**src/rtl/coax_tx_sequencer.sv**
```systemverilog
// ---------------------------------------------------------------------------
// coax_tx_sequencer
//
// Transmit-side framing controller for the coax interface. Words arrive on a
// valid/ready handshake into a one-word holding register and are sent as
// Manchester-encoded frames:
//
//   [preamble: 5 x '1'] start(3 bits) {slot(12 bits)}* end(3 bits)
//
// A slot is: sync '1', data[9] .. data[0], even-parity bit.
// Symbol timing comes from an external coax_tx_bit_timer. This block holds
// that timer in reset while idle and advances one symbol on every
// timer_last_clock.
//
// Build option:
//   COAX_TX_SEQ_PREAMBLE_EN  defined   -> 5-bit line-quiesce preamble emitted
//                            undefined -> frame starts directly with START
//
// Parameters:
//   CLOCKS_PER_BIT     clocks per bit time (even, >= 4); must match the timer
//
// Ports:
//   clk                system clock, rising edge
//   reset_n            asynchronous active-low reset
//   data[9:0]          word to transmit, captured on accept
//   data_valid         data is presented
//   data_ready         holding register empty (accept = valid && ready)
//   tx                 line level
//   tx_active          high while a frame is on the line (line driver enable)
//   timer_reset        active-high reset to the bit timer
//   timer_second_half  bit timer is in the second half of the bit
//   timer_last_clock   bit timer is on the last clock of the bit
// ---------------------------------------------------------------------------
module coax_tx_sequencer #(
  parameter int CLOCKS_PER_BIT = 8
) (
  input  logic       clk,
  input  logic       reset_n,
  input  logic [9:0] data,
  input  logic       data_valid,
  output logic       data_ready,
  output logic       tx,
  output logic       tx_active,
  output logic       timer_reset,
  input  logic       timer_second_half,
  input  logic       timer_last_clock
);

  // The bit timer is external; the only thing this block can do with the
  // period is refuse an unusable one at elaboration.
  if (CLOCKS_PER_BIT < 4 || (CLOCKS_PER_BIT % 2) != 0) begin : g_cpb_invalid
    $error("coax_tx_sequencer: CLOCKS_PER_BIT must be even and >= 4");
  end

  typedef enum logic [2:0] {
    S_IDLE     = 3'd0,
`ifdef COAX_TX_SEQ_PREAMBLE_EN
    S_PREAMBLE = 3'd1,
`endif
    S_START    = 3'd2,
    S_WORD     = 3'd3,
    S_END      = 3'd4
  } state_t;

  localparam logic [3:0] PREAMBLE_LAST = 4'd4;
  localparam logic [3:0] START_LAST    = 4'd2;
  localparam logic [3:0] WORD_LAST     = 4'd11;
  localparam logic [3:0] END_LAST      = 4'd2;

  // Manchester symbol for bit d: complement in the first half, true value in
  // the second half.
  function automatic logic manchester(input logic d, input logic second_half);
    return second_half ? d : ~d;
  endfunction

  // Control state (reset)
  state_t     state, state_nx;
  logic [3:0] bit_idx, bit_idx_nx;
  logic       hold_full;

  // Data path (no reset; only observed once loaded)
  logic [9:0] hold;
  logic [9:0] shreg;
  logic       parity;

  logic accept;
  logic load;
  logic shift;

  assign data_ready = !hold_full;
  assign accept     = data_valid && !hold_full;

  // Next-state / sequencing
  always_comb begin
    state_nx   = state;
    bit_idx_nx = bit_idx;
    load       = 1'b0;
    shift      = 1'b0;

    case (state)
      S_IDLE: begin
        bit_idx_nx = 4'd0;
        if (hold_full) begin
`ifdef COAX_TX_SEQ_PREAMBLE_EN
          state_nx = S_PREAMBLE;
`else
          state_nx = S_START;
`endif
        end
      end

`ifdef COAX_TX_SEQ_PREAMBLE_EN
      S_PREAMBLE: begin
        if (timer_last_clock) begin
          if (bit_idx == PREAMBLE_LAST) begin
            state_nx   = S_START;
            bit_idx_nx = 4'd0;
          end else begin
            bit_idx_nx = bit_idx + 4'd1;
          end
        end
      end
`endif

      S_START: begin
        if (timer_last_clock) begin
          if (bit_idx == START_LAST) begin
            // hold_full is still set from IDLE: nothing can clear it before
            // this load.
            state_nx   = S_WORD;
            bit_idx_nx = 4'd0;
            load       = 1'b1;
          end else begin
            bit_idx_nx = bit_idx + 4'd1;
          end
        end
      end

      S_WORD: begin
        if (timer_last_clock) begin
          if (bit_idx == WORD_LAST) begin
            bit_idx_nx = 4'd0;
            if (hold_full) begin
              // Next slot follows with no idle bit in between.
              load = 1'b1;
            end else begin
              state_nx = S_END;
            end
          end else begin
            bit_idx_nx = bit_idx + 4'd1;
            // Bits 1..10 carry data; step to the next data bit once one ends.
            shift = (bit_idx >= 4'd1) && (bit_idx <= 4'd10);
          end
        end
      end

      S_END: begin
        if (timer_last_clock) begin
          if (bit_idx == END_LAST) begin
            state_nx   = S_IDLE;
            bit_idx_nx = 4'd0;
          end else begin
            bit_idx_nx = bit_idx + 4'd1;
          end
        end
      end

      default: begin
        state_nx   = S_IDLE;
        bit_idx_nx = 4'd0;
      end
    endcase
  end

  // Line outputs are decoded from registered state, so the asynchronous
  // reset takes tx and tx_active low immediately.
  always_comb begin
    tx          = 1'b0;
    tx_active   = (state != S_IDLE);
    timer_reset = (state == S_IDLE);

    case (state)
`ifdef COAX_TX_SEQ_PREAMBLE_EN
      S_PREAMBLE: tx = manchester(1'b1, timer_second_half);
`endif
      S_START: begin
        // high/high, high/low, low/low: a pattern Manchester data never makes
        case (bit_idx)
          4'd0:    tx = 1'b1;
          4'd1:    tx = ~timer_second_half;
          default: tx = 1'b0;
        endcase
      end
      S_WORD: begin
        if (bit_idx == 4'd0) begin
          tx = manchester(1'b1, timer_second_half);
        end else if (bit_idx == WORD_LAST) begin
          tx = manchester(parity, timer_second_half);
        end else begin
          tx = manchester(shreg[9], timer_second_half);
        end
      end
      S_END: begin
        case (bit_idx)
          4'd0:    tx = manchester(1'b0, timer_second_half);
          4'd1:    tx = 1'b1;
          default: tx = 1'b0;
        endcase
      end
      default: tx = 1'b0;
    endcase
  end

  // Control registers
  always_ff @(posedge clk or negedge reset_n) begin
    if (!reset_n) begin
      state     <= S_IDLE;
      bit_idx   <= 4'd0;
      hold_full <= 1'b0;
    end else begin
      state   <= state_nx;
      bit_idx <= bit_idx_nx;
      // load and accept never coincide: load needs hold_full, accept needs
      // it clear.
      if (load) begin
        hold_full <= 1'b0;
      end else if (accept) begin
        hold_full <= 1'b1;
      end
    end
  end

  // Holding register, shift register and running parity
  always_ff @(posedge clk) begin
    if (accept) begin
      hold <= data;
    end
    if (load) begin
      shreg  <= hold;
      parity <= 1'b0;
    end else if (shift) begin
      shreg  <= {shreg[8:0], 1'b0};
      parity <= parity ^ shreg[9];
    end
  end

endmodule
```
**config.mk**
```make
export PLATFORM = ihp-sg13g2
export DESIGN_NAME = coax_tx_sequencer
export DESIGN_NICKNAME = d
export VERILOG_FILES = /design/src/rtl/coax_tx_sequencer.sv
export SDC_FILE = /design/constraint.sdc
export NUM_CORES = 1
export LEC_CHECK = 0
export ABC_AREA = 1
export BUFFER_PORTS_ARGS = -buffer_cell sg13g2_buf_4
export CAP_MARGIN = 20
export CORE_ASPECT_RATIO = 0.8
export CORE_MARGIN = 25
export CORE_UTILIZATION = 45
export CTS_BUF_LIST = sg13g2_buf_2
export DETAILED_ROUTE_END_ITERATION = 7
export GPL_TIMING_DRIVEN = 0
export HOLD_SLACK_MARGIN = 0.12
export PLACE_DENSITY_LB_ADDON = 0.25
export SYNTH_ARGS = -nofsm -noshare
export SYNTH_HDL_FRONTEND = slang
export SYNTH_SLANG_ARGS = --single-unit
export TNS_END_PERCENT = 100
```
**constraint.sdc**
```tcl
create_clock -name clk -period 1.3 [get_ports clk]
set_input_delay 0.195 -clock clk [delete_from_list [all_inputs] [get_ports clk]]
set_output_delay 0.195 -clock clk [all_outputs]
set_load 0.01 [all_outputs]
```
==> impl_metrics.ini, run 1 <==
[outcome]
outcome = completed

[cells_and_area]
diodes = 0
final_nets = 313
drive_above_1_share_pct = 26.09
fin_util_pct = 63.35
design_area_sq_mm = 0.003910
syn_to_final_growth_pct = 29.74
fillCellCount = 341

[timing]
finClkSkew_ns = 0.01030
tightest_slew_ns = 0.1738
timing.final.crit_period_ns = 1.264
max_slew_margin_pct = 93.07
hold_viol = 0
fmax_mhz = 791.2
rsz0062_at_grt = yes
period_share_pct = 97.22
setup_viol = 0
drv_fanout = 0
finalMaxSlewViolations = 0

[cts]
clk_latency_ns = 0.24
cts_root_buf = buf_2
numClockSinks = 29
cts_tree = built
cts.htree.levels = 3
numCtsBuffers = 9
clkTransAtPathRegs_ns = 0.05
clockBufferDepth = 2

[detailed_routing]
dr_total_vias = 1552
wire_per_inst_um = 19.03
drtIter0Drc = 98
drc_errors = 0
firstDrtPassIters = 4
viasPerCell = 5.191
drtAntennaViolNets = 0
drt_wl_total_um = 5690

[critical_path]
start_kind = flop
worstPathArrival_ns = 1.07
crit_required_ns = 1.11
critPathTopFamily = simple AND/OR/NAND/NOR gates
slowest_delay_ns = 0.22
path_cells = buf_8 > nand3_1 > nand2_1 > o21ai_1 > nand2_1 > nand3_1 > nand2_1 > buf_4
worst-path-buf-inv = 2
path_common_cell = nand2_1
end_kind = output pin
cp_slowest_cell = dfrbpq_2
worstPathMaxFanout = 4
crit_type = flop to output pin

[floorplan]
die_h_um = 123.2
core.rowCount = 18
core-area_sq_mm = 0.006173
dieArea_sq_mm = 0.01743
ios = 19
tapCellCount = 0
die_w_um = 141.5
start_util_pct = 48.82

[power]
power.density_mw_per_mm2 = 801.2
p_leak_nw = 163.6
vdd.ir_drop.worst_mv = 7.271

[yosys]
ys_seq_area_share_pct = 47.14
yosys_warnings = 1
ys_ff_latch = 29
synthCells = 218
syn_area_per_cell_sq_um = 13.82
yosysTopAreaCell = dfrbpq_1
synthTopCellsByArea = dfrbpq_1 47%, nand3_1 11%, nand2_1 8.4%
ys_types = 20
synth_top_cell_area_share_pct = 47.14
syn-cell-area_sq_mm = 0.003014

[grt]
grt_overflow_total = 0
grt_max_degree = 9
grt.metal4_usage_pct = 0
busiest_layer = Metal2
track_usage_pct = 4.574
globalRoutemetal2Util_pct = 10.32
first_global_vias = 1614
grt_first_pass_wirelength_um = 8935
use_metal3_pct = 8.162
grt_antenna_before_repair = 0

[place]
gp_congestion = 0.4651
place_area_sq_mm = 0.003485
dpl.hpwl_um = 4129
numPortBuffers = 18

[worst_hold_path]
hp-class = input port to flop

[job]
cap_violations = 0
## path summary, 6_finish.rpt
check | startpoint | endpoint | slack (ns) | depth (start not counted)
hold / removal | data[1] | hold[1] | 0.13 | 3
max in group asynchronous | reset_n | bit_idx[1] | 1.10 | 1
hold reg to reg | hold[8] | hold[8] | 0.30 | 2
min in group asynchronous | reset_n | bit_idx[3] | 0.17 | 1
setup reg to reg | state[2] | shreg[3] | 0.09 | 13
setup / recovery | state[2] | tx | 0.04 | 8
## stage by stage
stage	setup WS (ns)	power [mW]	cells	setup TNS, ns	hold slack [ns]
after global routing	-0.06124	3.320	299	-0.07571	0.1247
after CTS	0.006119	3.046	286	0	0.1226
final	0.03616	3.133	299	0	0.1335
after global placement	0.1690	2.618	256	0	0.2819
after floorplan	0.3171	2.366	238	0	0.2694
after detailed placement	-0.1749	2.660	265	-1.650	0.2862
## repair_timing
action                                  in CTS  in global routing
setup buffers                                6                 10
endpoints found under the setup margin      11                 14
gates resized for setup                      6                 20
pin swaps                                    1                 10
endpoints found under the hold margin        3                  5
hold buffers                                 3                  5
## cell type report
| class | instances | area (sq um) | area share [%] |
|---|---|---|---|
| multi-input combinational | 152 | 1361 | 34.80 |
| buffer | 7 | 74.39 | 1.903 |
| tie | 21 | 152.4 | 3.898 |
| sequential | 29 | 1433 | 36.66 |
| timing repair buffer | 49 | 618.7 | 15.82 |
| inverter | 29 | 172.4 | 4.408 |
| clock buffer | 9 | 81.65 | 2.088 |
| clock inverter | 3 | 16.33 | 0.4176 |
## sequential cells by signal, summed over array words and instances, names as in the netlist
| name | count |
|---|---|
| hold_full | 1 |
| parity | 1 |
| shreg | 10 |
| hold | 10 |
| bit_idx | 4 |
| state | 3 |
## synth_stat cells
cell type and instances:
o21ai_1 5, nor2_1 25, mux2_1 1, nand2_2 23
nand2_1 35, nor2_2 3, buf_8 1, dfrbpq_1 29
nor3_2 1, xor2_1 1, a21oi_1 12, buf_1 5
and3_1 1, inv_1 27, tiehi 1, nor2b_1 2
nand3_1 38, buf_4 1, nor3_1 5, inv_4 2
## worst min-delay path, delay by kind of cell
| kind | cells | cell delay [ns] |
|---|---|---|
| AO/OA/AOI/OAI | 1 | 0.04 |
| buffers and inverters | 1 | 0.06 |
| AND/OR/NAND/NOR | 1 | 0.06 |
## cells in the final DEF, fill, tap and decap left out, types with 2 or more instances in the layout
| cell type | synthesis | final |
|---|---|---|
| buf_8 | 1 | 4 |
| dfrbpq_1 | 29 | 22 |
| nor3_1 | 5 | 5 |
| buf_1 | 5 | 22 |
| nor2_2 | 3 | 4 |
| dfrbpq_2 | 0 | 7 |
| buf_2 | 0 | 11 |
| tiehi | 1 | 21 |
| nand2_1 | 35 | 32 |
| buf_4 | 1 | 20 |
| a21oi_1 | 12 | 12 |
| nor2_1 | 25 | 24 |
| inv_4 | 2 | 2 |
| o21ai_1 | 5 | 5 |
| inv_2 | 0 | 2 |
| inv_1 | 27 | 28 |
| nand3_1 | 38 | 38 |
| nand2_2 | 23 | 26 |
| dlygate4sd3_1 | 0 | 8 |
## routing by layer
layer	routed length, um	up-vias
Metal5	12	-
Metal2	2966	655
Metal1	-	859
Metal3	2537	36
Metal4	173	2
## cells by family (layout without fill, tap and decap cells)
group / count (synthesis) / in the layout / synth area share (%)
DFF: 29 / 29 / 47.14
other: 1 / 21 / 0.2408
and+or+nand+nor: 133 / 133 / 38.35
xor gates and xnor gates: 1 / 1 / 0.4816
AOI/OAI and AO/OA: 17 / 17 / 5.117
buffers and inverters: 36 / 97 / 8.067
muxes: 1 / 1 / 0.6020
## power by group
group          internal (mW)  switching, mW  total, mW
clock                  0.142          0.215      0.358
combinational          0.439          0.539      0.978
sequential              1.68          0.119       1.80
total                   2.26          0.873       3.13
No activity file was read; power rests on OpenSTA's default activity.
==> run 2: changes to the inputs <==
--- a/config.mk
+++ b/config.mk
@@ -15,6 +15,7 @@
 export DETAILED_ROUTE_END_ITERATION = 7
 export GPL_TIMING_DRIVEN = 0
 export HOLD_SLACK_MARGIN = 0.12
+export MAX_ROUTING_LAYER = Metal4
 export PLACE_DENSITY_LB_ADDON = 0.25
 export SYNTH_ARGS = -nofsm -noshare
 export SYNTH_HDL_FRONTEND = slang
==> impl_metrics.ini, run 2 (synthesis results as in run 1) <==
[outcome]
outcome = completed

[cells_and_area]
design_area_sq_mm = 0.003910
mostFrequentLayoutCells = 38 x nand3_1, 32 x nand2_1, 28 x inv_1
syn_to_final_growth_pct = 29.74
diodes = 0
layout_commonest_cell = nand3_1
top_regs = hold x10, shreg x10, bit_idx x4
drive_above_1_share_pct = 26.09
final_nets = 313
stdcell_count = 299
fillCellCount = 341

[power]
pwr-share-seq_pct = 57.4
combPwrFrac_pct = 31.3
p_clk_share_pct = 11.2
swShare_pct = 27.82
p_switching_mw = 0.8708
vdd.ir_drop.worst_mv = 7.266
power.density_mw_per_mm2 = 800.7
p_leak_nw = 163.6
intPower_mw = 2.260

[grt]
grt_antenna_before_repair = 0
grt_first_pass_wirelength_um = 8942
grt_max_degree = 9
first_global_vias = 1621
track_usage_pct = 6.323
grt_overflow_total = 0

[critical_path]
crit_type = flop to output pin
worstPathMaxFanout = 4
worstPathArrival_ns = 1.06
reg2reg_setup_slack_ns = 0.09
end_kind = output pin
start_kind = flop
crit_required_ns = 1.11

[cts]
clockBufferDepth = 2
cts.htree.levels = 3
clkTransAtPathRegs_ns = 0.05
clk_latency_ns = 0.24
cts_root_buf = buf_2
numCtsBuffers = 9
cts_tree = built
numClockSinks = 29

[floorplan]
die_h_um = 123.2
start_util_pct = 48.82
die_w_um = 141.5
core-area_sq_mm = 0.006173
core.rowCount = 18
dieArea_sq_mm = 0.01743
ios = 19
tapCellCount = 0

[timing]
finalMaxSlewViolations = 0
hold_viol = 0
rsz0062_at_grt = yes
setup_viol = 0
period_share_pct = 96.74
setup-tns-final_ns = 0
whs_ns = 0.1361
tightest_slew_ns = 0.1729
timing.final.crit_period_ns = 1.258
finClkSkew_ns = 0.008419
drv_fanout = 0
max_slew_margin_pct = 93.11
fmax_mhz = 795.2

[detailed_routing]
wire_per_inst_um = 19.18
drtIter0Drc = 78
drt-metal2-wl_um = 3059
firstDrtPassIters = 4
drc_errors = 0
drtAntennaViolNets = 0
viasPerCell = 5.174
routed.top_layer = Metal4
wl_metal4_um = 125
drt_wl_total_um = 5736
dr_total_vias = 1547
wl_metal3_um = 2551

[place]
gp_congestion = 0.5689
placedCellCount = 265
dpl.hpwl_um = 4129
numPortBuffers = 18
place_area_sq_mm = 0.003485

[worst_hold_path]
hp-class = input port to flop

[job]
cap_violations = 0
## run 2: cell counts in the layout (fill, tap and decap cells not counted)
No cell type changed its count.
## run 2: critical path: stages, from the launching register on
cell and delay, ns:
dfrbpq_2 0.22, buf_8 0.08, nand3_1 0.13, nand2_1 0.08
o21ai_1 0.05, nand2_1 0.04, nand3_1 0.08, nand2_1 0.05
buf_4 0.09
## run 2: routing by layer
layer / vias to the layer above / global-route usage (%)
Metal1: 860 / -
Metal4: 0 / 0
Metal3: 29 / 8.345
Metal5: - / -
Metal2: 658 / 10.08
## run 2: per-stage QoR
step	util (%)	setup WS [ns]	total power, mW
finish	63.35	0.04241	3.131
global route	63.35	-0.06264	3.320
detailed placement	56.47	-0.1749	2.660
global placement	55.41	0.1690	2.618
CTS	59.82	0.006119	3.046
floorplan	-	0.3171	2.366
## run 2: power by group through the flow
stage                     Combinational (mW)  Clock, mW  Sequential (mW)
after floorplan                        0.594          0             1.77
after global placement                 0.822          0             1.80
after detailed placement               0.854          0             1.81
after CTS                              0.895      0.363             1.79
after global routing                    1.10      0.398             1.82
final                                  0.981      0.352             1.80
## run 2: final cells by class
class,instances,area [sq um],share of cell area (%)
flip-flops and latches,29,1433,36.66
clock buffers,9,81.65,2.088
repair buffers,49,618.7,15.82
inverters,29,172.4,4.408
plain buffers,7,74.39,1.903
tie cells,21,152.4,3.898
clock inverters,3,16.33,0.4176
multi-input cells,152,1361,34.80
## run 2: timing repair
action                                 4_1_cts  5_1_grt
pin swaps                                    1       10
hold buffers                                 3        5
setup endpoints to repair                   11       14
endpoints found under the hold margin        3        5
gates cloned                                 0        0
setup buffers                                6       10
resized for setup                            6       20
## run 2: worst paths after layout
| kind | from | end | depth (start not counted) |
|---|---|---|---|
| setup / recovery | state[2] | tx | 8 |
| hold / removal | data[1] | hold[1] | 3 |
| setup reg to reg | state[2] | shreg[3] | 13 |
| hold reg to reg | hold[8] | hold[8] | 2 |
| max in group asynchronous | reset_n | bit_idx[1] | 1 |
| min in group asynchronous | reset_n | bit_idx[3] | 1 |
